--- src/rtl/opb_register_simulink2ppc_snap_pkg.sv ---
// Shared register map and field positions for the Simulink-to-PPC snapshot register.
package opb_register_simulink2ppc_snap_pkg;

    typedef logic [1:0] word_idx_t;

    // Word indices inside the 4-word slave window
    localparam word_idx_t REG_DATA   = 2'd0;
    localparam word_idx_t REG_STATUS = 2'd1;
    localparam word_idx_t REG_CTRL   = 2'd2;

    // STATUS fields
    localparam int STAT_NEW_BIT = 0;
    localparam int STAT_OVF_BIT = 1;
    localparam int STAT_CNT_LSB = 16;

    // CTRL fields
    localparam int CTRL_FREEZE_BIT = 0;
    localparam int CTRL_CLEAR_BIT  = 1;

    localparam logic [15:0] OVF_CNT_MAX = 16'hFFFF;

endpackage

--- src/rtl/opb_register_simulink2ppc_snap_opb_slave_ack.sv ---
// OPB slave address decode with a single-cycle transfer acknowledge.
// A hit is blocked while the ack is high, so a held select acks every other cycle.
module opb_slave_ack
    import opb_register_simulink2ppc_snap_pkg::*;
#(
    parameter logic [31:0] C_BASEADDR   = 32'h01000200,
    parameter logic [31:0] C_HIGHADDR   = 32'h010002FF,
    parameter int          C_OPB_AWIDTH = 32
) (
    input  logic                  clk,
    input  logic                  rst,
    input  logic [0:C_OPB_AWIDTH-1] abus,
    input  logic                  select,
    input  logic                  rnw,
    output logic                  xfer_ack,
    output logic                  rd_strobe,
    output logic                  wr_strobe,
    output word_idx_t             word_idx
);

    logic hit;
    logic ack_p1;

    assign hit       = select && (abus >= C_BASEADDR) && (abus <= C_HIGHADDR) && !ack_p1;
    assign rd_strobe = hit && rnw;
    assign wr_strobe = hit && !rnw;
    assign word_idx  = abus[C_OPB_AWIDTH-4:C_OPB_AWIDTH-3];
    assign xfer_ack  = ack_p1;

    // Acknowledge exactly one cycle after a hit; reset drops a pending access
    always_ff @(posedge clk) begin
        if (rst) begin
            ack_p1 <= 1'b0;
        end else begin
            ack_p1 <= hit;
        end
    end

endmodule

--- src/rtl/opb_register_simulink2ppc_snap.sv ---
// Fabric-to-PPC return register: captures a fabric word and exposes it,
// a new/overflow status and freeze/clear control through a 4-word OPB window.
module opb_register_simulink2ppc_snap
    import opb_register_simulink2ppc_snap_pkg::*;
#(
    parameter logic [31:0] C_BASEADDR   = 32'h01000200,
    parameter logic [31:0] C_HIGHADDR   = 32'h010002FF,
    parameter int          C_OPB_AWIDTH = 32,
    parameter int          C_OPB_DWIDTH = 32,
    parameter              C_FAMILY     = "virtex5"
) (
    input  logic                    OPB_Clk,
    input  logic                    OPB_Rst,
    input  logic [0:C_OPB_AWIDTH-1] OPB_ABus,
    input  logic [0:3]              OPB_BE,
    input  logic [0:C_OPB_DWIDTH-1] OPB_DBus,
    input  logic                    OPB_RNW,
    input  logic                    OPB_select,
    input  logic                    OPB_seqAddr,
    output logic [0:C_OPB_DWIDTH-1] Sl_DBus,
    output logic                    Sl_errAck,
    output logic                    Sl_retry,
    output logic                    Sl_toutSup,
    output logic                    Sl_xferAck,
    input  logic [31:0]             user_data_in,
    input  logic                    user_valid,
    output logic                    user_new
);

    localparam bit FAMILY_IS_V5 = (C_FAMILY == "virtex5");

    logic        rd_strobe;
    logic        wr_strobe;
    word_idx_t   word_idx;

    logic [31:0] wdata;
    logic [31:0] data_q;
    logic        new_q;
    logic        ovf_q;
    logic [15:0] ovf_cnt_q;
    logic        freeze_q;
    logic [31:0] rdata_p1;
    logic [31:0] rd_mux;

    logic        data_rd;
    logic        ctrl_wr;
    logic        clear_req;
    logic        capture;
    logic        ovf_event;

    function automatic logic [15:0] sat_inc(input logic [15:0] v);
        return (v == OVF_CNT_MAX) ? v : v + 16'd1;
    endfunction

    opb_slave_ack #(
        .C_BASEADDR  (C_BASEADDR),
        .C_HIGHADDR  (C_HIGHADDR),
        .C_OPB_AWIDTH(C_OPB_AWIDTH)
    ) u_ack (
        .clk      (OPB_Clk),
        .rst      (OPB_Rst),
        .abus     (OPB_ABus),
        .select   (OPB_select),
        .rnw      (OPB_RNW),
        .xfer_ack (Sl_xferAck),
        .rd_strobe(rd_strobe),
        .wr_strobe(wr_strobe),
        .word_idx (word_idx)
    );

    // OPB bit 0 is the MSB, so a straight vector copy maps DBus[31] to register bit 0
    assign wdata = 32'(OPB_DBus);

    assign data_rd   = rd_strobe && (word_idx == REG_DATA);
    assign ctrl_wr   = wr_strobe && (word_idx == REG_CTRL);
    assign clear_req = ctrl_wr && wdata[CTRL_CLEAR_BIT];
    assign capture   = user_valid && !freeze_q;
    // A strobe onto unread data overflows, unless a DATA read consumes it this cycle
    // or a clear wins over the count
    assign ovf_event = user_valid && new_q && !data_rd && !clear_req;

    // Register read multiplexer, sampled in the hit cycle
    always_comb begin
        rd_mux = '0;
        case (word_idx)
            REG_DATA: rd_mux = data_q;
            REG_STATUS: begin
                rd_mux[STAT_NEW_BIT]                = new_q;
                rd_mux[STAT_OVF_BIT]                = ovf_q;
                rd_mux[STAT_CNT_LSB +: 16]          = ovf_cnt_q;
            end
            REG_CTRL: rd_mux[CTRL_FREEZE_BIT] = freeze_q;
            default: rd_mux = '0;
        endcase
    end

    // Capture, status and control state plus the registered read bus
    always_ff @(posedge OPB_Clk) begin
        if (OPB_Rst) begin
            data_q    <= '0;
            new_q     <= 1'b0;
            ovf_q     <= 1'b0;
            ovf_cnt_q <= '0;
            freeze_q  <= 1'b0;
            rdata_p1  <= '0;
        end else begin
            rdata_p1 <= rd_strobe ? rd_mux : 32'd0;

            if (capture) begin
                data_q <= user_data_in;
            end

            if (capture) begin
                new_q <= 1'b1;
            end else if (data_rd || clear_req) begin
                new_q <= 1'b0;
            end

            if (clear_req) begin
                ovf_q     <= 1'b0;
                ovf_cnt_q <= '0;
            end else if (ovf_event) begin
                ovf_q     <= 1'b1;
                ovf_cnt_q <= sat_inc(ovf_cnt_q);
            end

            if (ctrl_wr) begin
                freeze_q <= wdata[CTRL_FREEZE_BIT];
            end
        end
    end

    assign Sl_DBus    = C_OPB_DWIDTH'(rdata_p1);
    assign Sl_errAck  = 1'b0;
    assign Sl_retry   = 1'b0;
    assign Sl_toutSup = 1'b0;
    assign user_new   = new_q;

    logic unused_ok;
    assign unused_ok = ^{OPB_BE, OPB_seqAddr, wdata[31:2], FAMILY_IS_V5};

endmodule

--- config.mk ---
export PLATFORM = ihp-sg13g2
export DESIGN_NAME = opb_register_simulink2ppc_snap
export DESIGN_NICKNAME = d
export VERILOG_FILES = /design/src/rtl/opb_register_simulink2ppc_snap_pkg.sv /design/src/rtl/opb_register_simulink2ppc_snap_opb_slave_ack.sv /design/src/rtl/opb_register_simulink2ppc_snap.sv
export SDC_FILE = /design/constraint.sdc
export NUM_CORES = 1
export LEC_CHECK = 0
export ABC_AREA = 1
export BUFFER_PORTS_ARGS = -buffer_cell sg13g2_buf_2
export CAP_MARGIN = 20
export CORE_AREA = 24 24 182 185
export DETAILED_ROUTE_END_ITERATION = 8
export DIE_AREA = 0 0 206 209
export PLACE_DENSITY_LB_ADDON = 0.12
export REMOVE_ABC_BUFFERS = 1
export SLEW_MARGIN = 20
export SYNTH_ARGS = -nofsm -noshare
export SYNTH_HDL_FRONTEND = slang
export SYNTH_HIERARCHICAL = 1
export SYNTH_SLANG_ARGS = --single-unit
--- constraint.sdc ---
create_clock -name OPB_Clk -period 2 [get_ports OPB_Clk]
set_input_delay 0.1 -clock OPB_Clk [delete_from_list [all_inputs] [get_ports OPB_Clk]]
set_output_delay 0.1 -clock OPB_Clk [all_outputs]
set_load 0.02 [all_outputs]
== Yosys cells after proc, flatten, opt, wreduce, memory -nomap -nowiden ==
Cells that the tools add are included.
W data, S select, Z words.
Word-level totals
  flip-flop bits (word level): 84
  input port bits: 106
  output and inout port bits: 37
  logic and storage cells: 46
Cells by class
  add/subtract/negate cells: 1
  order comparisons: 2
  eq/ne operators: 3
  multiplexer cells: 5
  bitwise gates (word level): 3
  reductions and logical operators: 24
Operator list (number)
  $ge A32 B25 Y1 const B: 1
  $le A32 B25 Y1 const B: 1
  $pmux W16 S2: 1
  $add A16 B1 Y16 const B: 1
  $eq A16 B16 Y1 const B: 1
  $logic_and A1 B1 Y1: 12
  $logic_not A1 Y1: 5
  $reduce_or A2 Y1: 2
  $not A1 Y1: 3
  $pmux W1 S3: 1
  $reduce_or A3 Y1: 1
  $eq A2 B1 Y1 const B: 1
  $eq A2 B2 Y1 const B: 1
  $logic_not A2 Y1: 1
  $mux W1: 2
  $pmux W1 S2: 1
  $reduce_and A2 Y1: 1
  $reduce_bool A2 Y1: 1
  $logic_or A1 B1 Y1: 1

== Longest topological paths before layout ==
Gate-level depths: netlist of run 1.
  word-level depth: 10
  depth in mapped cells: 15
  depth with buffers taken out: 15

== Hierarchy ==
Netlist of run 1, hierarchy kept.
By module, submodules not included
  opb_register_simulink2ppc_snap: times used 1, cells an instance 372, area each 6465.8 sq um, seq. area each 4066.1 sq um
  opb_slave_ack: times used 1, cells an instance 34, area each 350.2 sq um, seq. area each 49.0 sq um

== Worst setup path after synthesis of run 1 ==
OpenSTA, ideal clock, no wires.
  kind: flip-flop to flip-flop
  start: reg ovf_cnt_q[0]
  end: reg ovf_cnt_q[5]
  library setup time: 0.121 ns
  arrival: 1.417 ns
  data required time: 1.879 ns
  slack: 0.462 ns
  cell stages (with the launch flop): 12
  buffers on the path: 1
  clock period less this slack: 1.538 ns
  cells stage by stage: dfrbpq_1 nand2_2 nor3_2 nand4_1 nor3_2 nand3_1 nor3_2 nand3_1 buf_4 nand3_1 nand2_2 nor2_1
Between the ends
  cells in the longest elaborated chain, start to end: 3
  elaborated cells on any way between the ends: 4
  classes of those cells: 1 x add/sub; 1 x eq/ne; 1 x bitwise; 1 x reduce/logical
RTL lines
  start: declaration: RTL line opb_register_simulink2ppc_snap.sv:40  | logic [15:0] ovf_cnt_q;
  start signal: assignment: RTL line opb_register_simulink2ppc_snap.sv:124  | ovf_cnt_q <= sat_inc(ovf_cnt_q);
  parallel branches: the longest is 3 deep, another holds $add A16 B1 Y16
Parallel ways; which one is timed is not known.
A chain may end at the register's enable or synchronous reset.

== Final worst setup path of run 1 ==
  start: reg u_ack.ack_p1, in the netlist u_ack/xfer_ack
  end: reg ovf_cnt_q[11]
Between the ends
  cells in the longest elaborated chain, start to end: 8
  elaborated cells on any way between the ends: 13
  classes of those cells: 13 x reduce/logical
RTL lines
  start: declaration: RTL line opb_register_simulink2ppc_snap_opb_slave_ack.sv:22  | logic ack_p1;
  start signal: assignment: RTL line opb_register_simulink2ppc_snap_opb_slave_ack.sv:35  | ack_p1 <= hit;
  $logic_not A1 Y1 (*): RTL line opb_register_simulink2ppc_snap_opb_slave_ack.sv:24  | assign hit = select && (abus >= C_BASEADDR) && (abus <= C_HIGHADDR) && !ack_p1;
  $logic_and A1 B1 Y1 (*): RTL line opb_register_simulink2ppc_snap_opb_slave_ack.sv:24
  $logic_and A1 B1 Y1 (*): RTL line opb_register_simulink2ppc_snap_opb_slave_ack.sv:26  | assign wr_strobe = hit && !rnw;
  via wr_strobe: RTL line opb_register_simulink2ppc_snap.sv:33  | logic wr_strobe;
  $logic_and A1 B1 Y1 (*): RTL line opb_register_simulink2ppc_snap.sv:75  | assign ctrl_wr = wr_strobe && (word_idx == REG_CTRL);
  $logic_and A1 B1 Y1 (*): RTL line opb_register_simulink2ppc_snap.sv:76  | assign clear_req = ctrl_wr && wdata[CTRL_CLEAR_BIT];
  $logic_not A1 Y1: RTL line opb_register_simulink2ppc_snap.sv:80  | assign ovf_event = user_valid && new_q && !data_rd && !clear_req;
  $logic_and A1 B1 Y1: RTL line opb_register_simulink2ppc_snap.sv:80
  $reduce_and A2 Y1 (no line)
Mark *: on every way through the listed nets, which the timed path passes. The rest lies on a longest branch.

==> run metrics, run 1 <==
status complete, but fails checks; failing checks fanout limit; final worst setup slack 0.243 ns; switching pwr approximately 690 µW; uppermost routed layer Metal4; Die Y 209 µm; Final Power 4.35 mW; worst-skew pair later-pin latency a little over 0.3 ns; Netlist cell types 24; dominant synthesized flop cell dfrbpq_1; GP Congestion 0.528; top cells by count, synth dfrbpq_1, inv_1, a21oi_1, nor2_1, o21ai_1; R2R Path End ovf_cnt_q[11]; CP arrival 1.92 ns; Metal2 wire length slightly above 8000 µm; Yosys reg bits 84; H-tree Lvls 4; Hold Crit Depth 3; Final Hold Fails 0; Max Fclk 569 MHz; via-per-instance ratio 4.65; Synth top area share 60.4%; leakage a little under 1000 nW; Netlist Area Pre-Place 0.00682 mm²; drt drc 0; GRT Total Usage 4.69%; largest area contributor in the synthesized netlist dfrbpq_1; num rows 41; routed len/inst 21.4 µm; gr ovfl total 0; Nets 765; CP max FO 8; worst rel slew slack 83.2%; Metal3 wire len roughly 6100 µm; PortBufs 98; Hold/Removal Path Class primary input to flip-flop; Yosys warning total 4; antenna-violating nets left 0; measured slew at the worst slew-check pin between 0.4 and 0.5 ns; pwr dens 440 mW/mm²; Hold EP freeze_q; first-pass GRT wire length 22800 µm; crit path capture type flip-flop; max-fanout violation count 1; worst hold path startpoint OPB_ABus[28]; sequential share of the synthesized area 60.4%; Mapped Cells just over 400; Final Slew Violations 0; clock skew 0.0138 ns; Sw Share 15.8%; setup_tns 0 ns; clock power share 40.9%; Iter 0 DRT Violations 129; unrepaired setup endpoints after global routing no; Die ar. 0.0431 mm²; Fin Hold WS about 0.042 ns; Mapped Avg Cell Area between 15 and 20 µm²; wirelength, routed ~14000 µm; Crit Reg-Reg Startpoint u_ack/xfer_ack; area grow syn2layout 44.9%; Ports 143; TritonCTS Buffers 17; largest net degree at the start of global routing 17; Die Span X 206 µm; DRT Pass-1 Iters 4; clock tree sinks 84; clock buffer depth 2; clk slew on worst S/H paths about 0.030 ns; R2R depth 14; Detailed Place HPWL 11200 µm; vias in the first global route 3457; total of max-cap violations 0; clock period minus worst slack between 1.5 and 2 ns; most frequent cell after synthesis dfrbpq_1; Gate power share 5.1%; worst reg2reg setup slack 0.24 ns; Placement Setup Slack 0.275 ns; Synth area leaders dfrbpq_1, a21oi_1, o21ai_1, inv_1, nor2_1; antenna violations before repair 0; Max VDD drop 15000 µV; Critical Path Source Type flip-flop; CTS tree done; Tcrit/Tclk final 87.9%; clock root cell buf_8; Flop pwr share 54.0%; final setup vio count 0; Initial Utilization between 20 and 30%; Internal Dissipation roughly 3.7 mW; Tapcells 0; crit path kind flip-flop to flip-flop; Core Box Area 0.0245 mm²; vias after detailed routing 3114; share of cells above drive strength 1 22.4%; WP data required 2.17 ns; n_diodes 0; Metal4 WL 28 µm
[routing by layer]
layer | GRT usage (%) | vias to the layer above
Metal1 | - | 1813
Metal2 | 11.7 | 1289
Metal3 | 7.45 | 12
Metal4 | 0 | 0
Metal5 | 0 | -
[layout by cell type (no fill, tap or decap), types with 29 or more instances in the layout]
cell / Yosys / routed
tiehi: 2 / 84
nand2_1: 29 / 29
dlygate4sd3_1: 0 / 38
buf_2: 0 / 101
dfrbpq_1: 84 / 84
inv_1: 53 / 64
a21oi_1: 48 / 48
nor2_1: 35 / 35
o21ai_1: 34 / 34
buf_1: 22 / 32
[kinds of logic (layout without fill, tap and decap cells)]
family	count (synthesis)	after routing	share of synthesized area (%)
AO/OA/AOI/OAI	101	101	14.0
buffers and inverters	81	260	7.32
flip-flops	84	84	60.4
AND/OR/NAND/NOR	132	132	16.9
XOR/XNOR	5	5	1.06
other	3	87	0.319
[metrics by stage]
step           utilization, %  instances  cell area (µm²)
6_report                 40.4        669             9880
3_3_place_gp             34.2        596             8370
5_1_grt                  40.4        669             9880
2_1_floorplan               -        467             7250
3_5_place_dp             34.2        596             8370
4_1_cts                  40.1        663             9810
[how the worst max path moves through the flow]
stage                        start       endpoint
floorplan                 freeze_q     data_q[15]
global placement      ovf_cnt_q[0]   ovf_cnt_q[6]
detailed placement    ovf_cnt_q[0]   ovf_cnt_q[6]
CTS                 u_ack/xfer_ack  ovf_cnt_q[12]
global route        u_ack/xfer_ack  ovf_cnt_q[12]
finish              u_ack/xfer_ack  ovf_cnt_q[11]
[area by class of cell]
cell class / count / area, µm²
Inverter: 58 / 327
Tie cell: 87 / 631
Multi-Input combinational cell: 238 / 2190
Timing Repair Buffer: 173 / 1800
Sequential cell: 84 / 4120
Clock buffer: 17 / 749
Fill cell: 1566 / 14600
Clock inverter: 12 / 65.3
[critical path, stage by stage, from the launching register on]
cell and delay (ns):
dfrbpq_1 0.18, inv_2 0.03, nand2_1 0.05, nor3_2 0.06
dlygate4sd3_1 0.39, nand2_2 0.08, nor3_2 0.10, nand3_1 0.11
nand2b_2 0.14, nand3_1 0.07, nor2_2 0.07, buf_4 0.10
nand2_2 0.08, nand2_1 0.07, a21oi_1 0.07
[sequential cells by signal (all words and copies together), names as in the netlist]
| name | flops |
|---|---|
| ovf_q | 1 |
| ovf_cnt_q | 16 |
| user_new | 1 |
| data_q | 32 |
| u_ack/xfer_ack | 1 |
| Sl_DBus | 32 |
| freeze_q | 1 |
[power groups by stage]
stage | clock, mW | combinational [mW] | sequential, mW
2_1_floorplan | 0 | 0.0987 | 2.36
3_3_place_gp | 0 | 0.173 | 2.37
3_5_place_dp | 0 | 0.176 | 2.37
4_1_cts | 1.82 | 0.222 | 2.35
5_1_grt | 1.90 | 0.252 | 2.35
6_report | 1.78 | 0.223 | 2.35
[timing repair]
| action | CTS | global route |
|---|---|---|
| hold endpoints to repair | 36 | 0 |
| hold buffers | 38 | 0 |
| resized for setup | 0 | 6 |
| endpoints found under the setup margin | 0 | 23 |
| setup buffers | 0 | 6 |
Note: power is estimated with default switching activity, not from simulation.
==> inputs of run 2 (changes only) <==
Settings changed: ABC_CLOCK_PERIOD_IN_PS set to 2000, REMOVE_ABC_BUFFERS 1 to unset.
==> run metrics, run 2 (same netlist as run 1, synthesis figures left out) <==
status complete, but fails checks; failing checks fanout limit; measured slew at the worst slew-check pin 0.382 ns (-0.0386 ns); setup_tns 0 ns (unchanged); Largest stage delay, worst path 0.40 ns (about the same); worst-skew pair later-pin latency 0.31 ns (about the same); H-tree Lvls 4 (unchanged); Fin Hold WS 0.0181 ns (-0.0244 ns); clock tree sinks 84 (unchanged); Nets 763 (-0.26%); Gate power share 5.1% (about the same); switching pwr 678 µW (-1.0%); clk slew on worst S/H paths 0.03 ns (about the same); share of cells above drive strength 1 21.6% (-0.83 points); Final Power 4.34 mW (-0.22%); most common cell after layout, fill and taps aside buf_2; Die Y 209 µm (unchanged); routed len/inst 22.0 µm (+3.0%); GP Congestion 0.519 (-1.7%); clock skew 0.0173 ns (+0.00351 ns); CP arrival 1.97 ns (+0.05 ns); Sw Share 15.6% (-0.13 points); drt drc 0 (unchanged); worst-path cell chain inv_2 -> nand2_1 -> nor3_2 -> dlygate4sd3_1 -> nand2_2 -> nor3_1 -> nand3_1 -> buf_1 -> nor2b_1; Buf+Inv Stages, Crit Path 3 (unchanged); Tapcells 0 (unchanged); Iter 0 DRT Violations 84 (-35%); Hold/Removal Path Class primary input to flip-flop; final setup vio count 0 (unchanged); Initial Utilization 27.9% (unchanged); Die Span X 206 µm (unchanged); Flop pwr share 54.2% (+0.2 points); clock power share 40.7% (-0.2 points); placed cells 601 (+0.84%); pwr dens 442 mW/mm² (+0.43%); crit path capture type flip-flop; Max VDD drop 3420 µV (-77%); Metal3 wire len 6110 µm (+0.36%); first-pass GRT wire length 22700 µm (-0.13%); clock root cell buf_8; most frequent cells in the layout buf_2, dfrbpq_1, tiehi; Detailed Place HPWL 11700 µm (+4.2%); Internal Dissipation 3.66 mW (about the same); PortBufs 98 (unchanged); CTS tree done; n_diodes 0 (unchanged); Final Slew Violations 0 (unchanged); largest net degree at the start of global routing 17 (unchanged); Max Fclk 559 MHz (-1.8%); CP max FO 8 (unchanged); num rows 41 (unchanged); Core Box Area 0.0245 mm² (unchanged); post-layout util 40.1% (-0.26 points); Ports 143 (unchanged); max-fanout violation count 1 (unchanged); Slowest-stage cell, CP dlygate4sd3_1; non-filler cells, final 667 (-0.30%); uppermost routed layer Metal4; TritonCTS Buffers 17 (unchanged); gr ovfl total 0 (unchanged); Final Hold Fails 0 (unchanged); antenna violations before repair 0 (unchanged); clock buffer depth 2 (unchanged); antenna-violating nets left 0 (unchanged); Crit path max-delay family simple AND/OR/NAND/NOR gates; WP data required 2.18 ns (about the same); wirelength, routed 14700 µm (+2.7%); Metal2 wire length 8560 µm (+4.6%); vias in the first global route 3429 (-0.81%); DRT Pass-1 Iters 4 (unchanged); unrepaired setup endpoints after global routing no; worst rel slew slack 84.8% (+1.5 points); leakage 970 nW (+0.66%); crit path kind flip-flop to flip-flop; area grow syn2layout 44.0%; Metal4 WL 25 µm (-11%); GRT Total Usage 4.77% (+0.076 points); via-per-instance ratio 4.78 (+2.7%); Tcrit/Tclk final 89.4% (+1.6 points); vias after detailed routing 3188 (+2.4%); Critical Path Source Type flip-flop; Die ar. 0.0431 mm² (unchanged); clock period minus worst slack 1.79 ns (+0.0314 ns); total of max-cap violations 0 (unchanged)
run 2: worst reg2reg max path, stage by stage (launching register included):
cell and delay, ns:
dfrbpq_1 0.18, inv_2 0.03, nand2_1 0.05, nor3_2 0.07, dlygate4sd3_1 0.40, nand2_2 0.07, nor3_1 0.21, nand3_1 0.39
buf_1 0.20, nor2b_1 0.07
run 2: worst paths after layout:
kind,start,endpoint,slack [ns],cells past startpoint
min,user_data_in[15],data_q[15],0.02,3
min reg2reg,data_q[15],Sl_DBus[16],0.26,2
max reg2reg,u_ack/xfer_ack,Sl_DBus[20],0.21,9
max,u_ack/xfer_ack,Sl_DBus[20],0.21,9
run 2: stage by stage:
step                      setup WS (ns)  cell area (µm²)
after floorplan                   0.462             7430
after global placement            0.365             8400
after detailed placement          0.337             8400
after CTS                         0.160             9810
after global routing             0.0253             9820
final                             0.211             9820
run 2: layer usage:
layer   GRT usage, %  vias up
Metal3          7.46       12
Metal5             0        -
Metal1             -     1815
Metal4             0        0
Metal2          12.1     1361
run 2: final cells by class:
type,count,area (µm²)
clock inverters,12,65.3
tie cells,87,631
multi-input cells,238,2180
fillers,1561,14700
repair buffers,171,1750
inverters,58,327
flip-flops and latches,84,4120
clock buffers,17,749
run 2: power groups by stage:
| stage | logic, mW | registers (mW) | clock network (mW) |
|---|---|---|---|
| 2_1_floorplan | 0.104 | 2.36 | 0 |
| 3_3_place_gp | 0.176 | 2.37 | 0 |
| 3_5_place_dp | 0.178 | 2.37 | 0 |
| 4_1_cts | 0.220 | 2.35 | 1.81 |
| 5_1_grt | 0.250 | 2.35 | 1.87 |
| 6_report | 0.221 | 2.35 | 1.77 |
run 2: what timing repair did:
item / CTS / global route
setup buffers: 0 / 1
hold buffers: 36 / 0
resized for setup: 0 / 1
endpoints found under the hold margin: 34 / 0
endpoints found under the setup margin: 0 / 9
==> inputs of run 3 (changes only) <==
Settings changed: ABC_CLOCK_PERIOD_IN_PS 2000 to 1400.
Clock period 2 ns to 1.4 ns, I/O delays scaled along.
==> run metrics, run 3 (same netlist as run 1, synthesis figures left out) <==
status complete, but fails checks; n_diodes 0 (unchanged); Placement Setup Slack -0.0416 ns (-0.379 ns); Die ar. 0.0431 mm² (unchanged); Tapcells 0 (unchanged); clock tree sinks 84 (unchanged); non-filler cells, final 700 (+4.9%); clock period minus worst slack 1.44 ns (-0.353 ns); Nets 793 (+3.9%); CTS tree done; pwr dens 612 mW/mm² (+39%); # fillers 1576 (+0.96%); clk slew on worst S/H paths 0.03 ns (about the same); drt drc 0 (unchanged); CP max FO 4 (-4); Ports 143 (unchanged); crit path kind flip-flop to flip-flop; clock root cell buf_8; TritonCTS Buffers 17 (unchanged); Tcrit/Tclk final 103% (+13 points); R2R Path End ovf_cnt_q[3]; Hold/Removal Path Class primary input to flip-flop; Final Slew Violations 0 (unchanged); Core Box Area 0.0245 mm² (unchanged); Critical Path Source Type flip-flop; total of max-cap violations 0 (unchanged); worst setup path endpoint ovf_cnt_q[3]; clock buffer depth 2 (unchanged); antenna-violating nets left 0 (unchanged); most frequent cells in the layout buf_2, tiehi, dfrbpq_1; Initial Utilization 27.9% (unchanged); leakage 942 nW (-2.9%); wirelength, routed 15300 µm (+4.0%); final setup vio count 13 (+13); worst reg2reg setup slack -0.04 ns (-0.25 ns); measured slew at the worst slew-check pin 0.224 ns (-0.157 ns); share of cells above drive strength 1 24.4% (+2.8 points); antenna violations before repair 0 (unchanged); Area after DPL 0.00858 mm² (+2.1%); via-per-instance ratio 4.84 (+1.2%); final worst setup slack -0.0363 ns (-0.247 ns); Die Y 209 µm (unchanged); Iter 0 DRT Violations 105 (+25%); crit path capture type flip-flop; first-pass GRT wire length 23700 µm (+4.1%); placed cells 619 (+3.0%); GRT Total Usage 4.87% (+0.10 points); gr ovfl total 0 (unchanged); most common cell after layout, fill and taps aside buf_2; CP arrival 1.61 ns (-0.36 ns); worst rel slew slack 91.1% (+6.3 points); area grow syn2layout 49.5%; GP Congestion 0.565 (+8.9%); Max Fclk 696 MHz (+25%); Crit Reg-Reg Startpoint ovf_cnt_q[0]; clock skew 0.00470 ns (-0.0126 ns); largest net degree at the start of global routing 17 (unchanged); Final Hold Fails 0 (unchanged); Detailed Place HPWL 12100 µm (+3.6%); WP data required 1.57 ns (-0.61 ns); setup_tns -0.256 ns (-0.256 ns); failing checks fanout limit, setup timing; Max VDD drop 6660 µV (+95%); Die Span X 206 µm (unchanged); unrepaired setup endpoints after global routing yes; worst-skew pair later-pin latency 0.29 ns (-0.02 ns); post-layout util 41.6% (+1.5 points); num rows 41 (unchanged); routed len/inst 21.8 µm (-0.94%); DRT Pass-1 Iters 4 (unchanged); PortBufs 98 (unchanged); Design Area, Final 0.0102 mm² (+3.8%); CP startpoint ovf_cnt_q[0]; max-fanout violation count 1 (unchanged); R2R depth 12 (+3); H-tree Lvls 4 (unchanged); vias in the first global route 3626 (+5.7%); vias after detailed routing 3385 (+6.2%)
[run 3: what timing repair did]
action / 4_1_cts / 5_1_grt
pin swaps: 0 / 1
setup buffers: 7 / 4
setup endpoints to repair: 11 / 35
hold buffers: 38 / 0
gates cloned: 0 / 0
gates resized for setup: 0 / 18
endpoints found under the hold margin: 36 / 0
[run 3: worst min-delay path by stage]
stage | slack (ns) | from | end | depth (start not counted)
finish | 0.04 | OPB_DBus[30] | user_new | 4
global route | 0.03 | OPB_DBus[30] | user_new | 4
CTS | 0.03 | OPB_ABus[12] | u_ack/xfer_ack | 6
detailed placement | 0.21 | OPB_Rst | user_new | 2
global placement | 0.21 | OPB_Rst | user_new | 2
floorplan | 0.12 | OPB_Rst | user_new | 1
[run 3: power breakdown]
group | switching [mW] | internal (mW) | total [mW]
clock network | 0.797 | 1.76 | 2.56
registers | 0.0255 | 3.33 | 3.36
logic | 0.162 | 0.168 | 0.330
total | 0.985 | 5.26 | 6.24
[run 3: final cells by class]
cell class	count	area, µm²	share of cell area (%)
Sequential cell	84	4120	40.4
Multi-Input combinational cell	238	2240	22.0
Timing Repair Buffer	201	2040	20.0
Clock buffer	20	771	7.56
Tie cell	87	631	6.19
Inverter	58	327	3.20
Clock inverter	12	65.3	0.641
[run 3: routing by layer]
layer | global-route usage (%) | vias up | wire length, µm | share of wire (%)
Metal5 | 0 | - | 0 | 0
Metal4 | 0.0703 | 0 | 162 | 1.1
Metal3 | 7.65 | 35 | 6550 | 43
Metal2 | 12.2 | 1473 | 8570 | 56
Metal1 | - | 1877 | - | -
[run 3: critical path: stages, from the launching register on]
cell,delay (ns)
dfrbpq_2,0.19
nand2_2,0.05
nor3_2,0.08
nand4_1,0.16
nor3_2,0.11
buf_1,0.10
nand4_1,0.15
nor3_2,0.14
nand3_1,0.10
buf_4,0.10
nand2_1,0.03
nand2_1,0.04
nor2b_1,0.06
[run 3: per-stage QoR]
stage | power, mW | hold slack (ns)
CTS | 6.31 | 0.0307
detailed placement | 3.64 | 0.210
global route | 6.44 | 0.0347
global placement | 3.64 | 0.209
floorplan | 3.53 | 0.123
finish | 6.24 | 0.0358
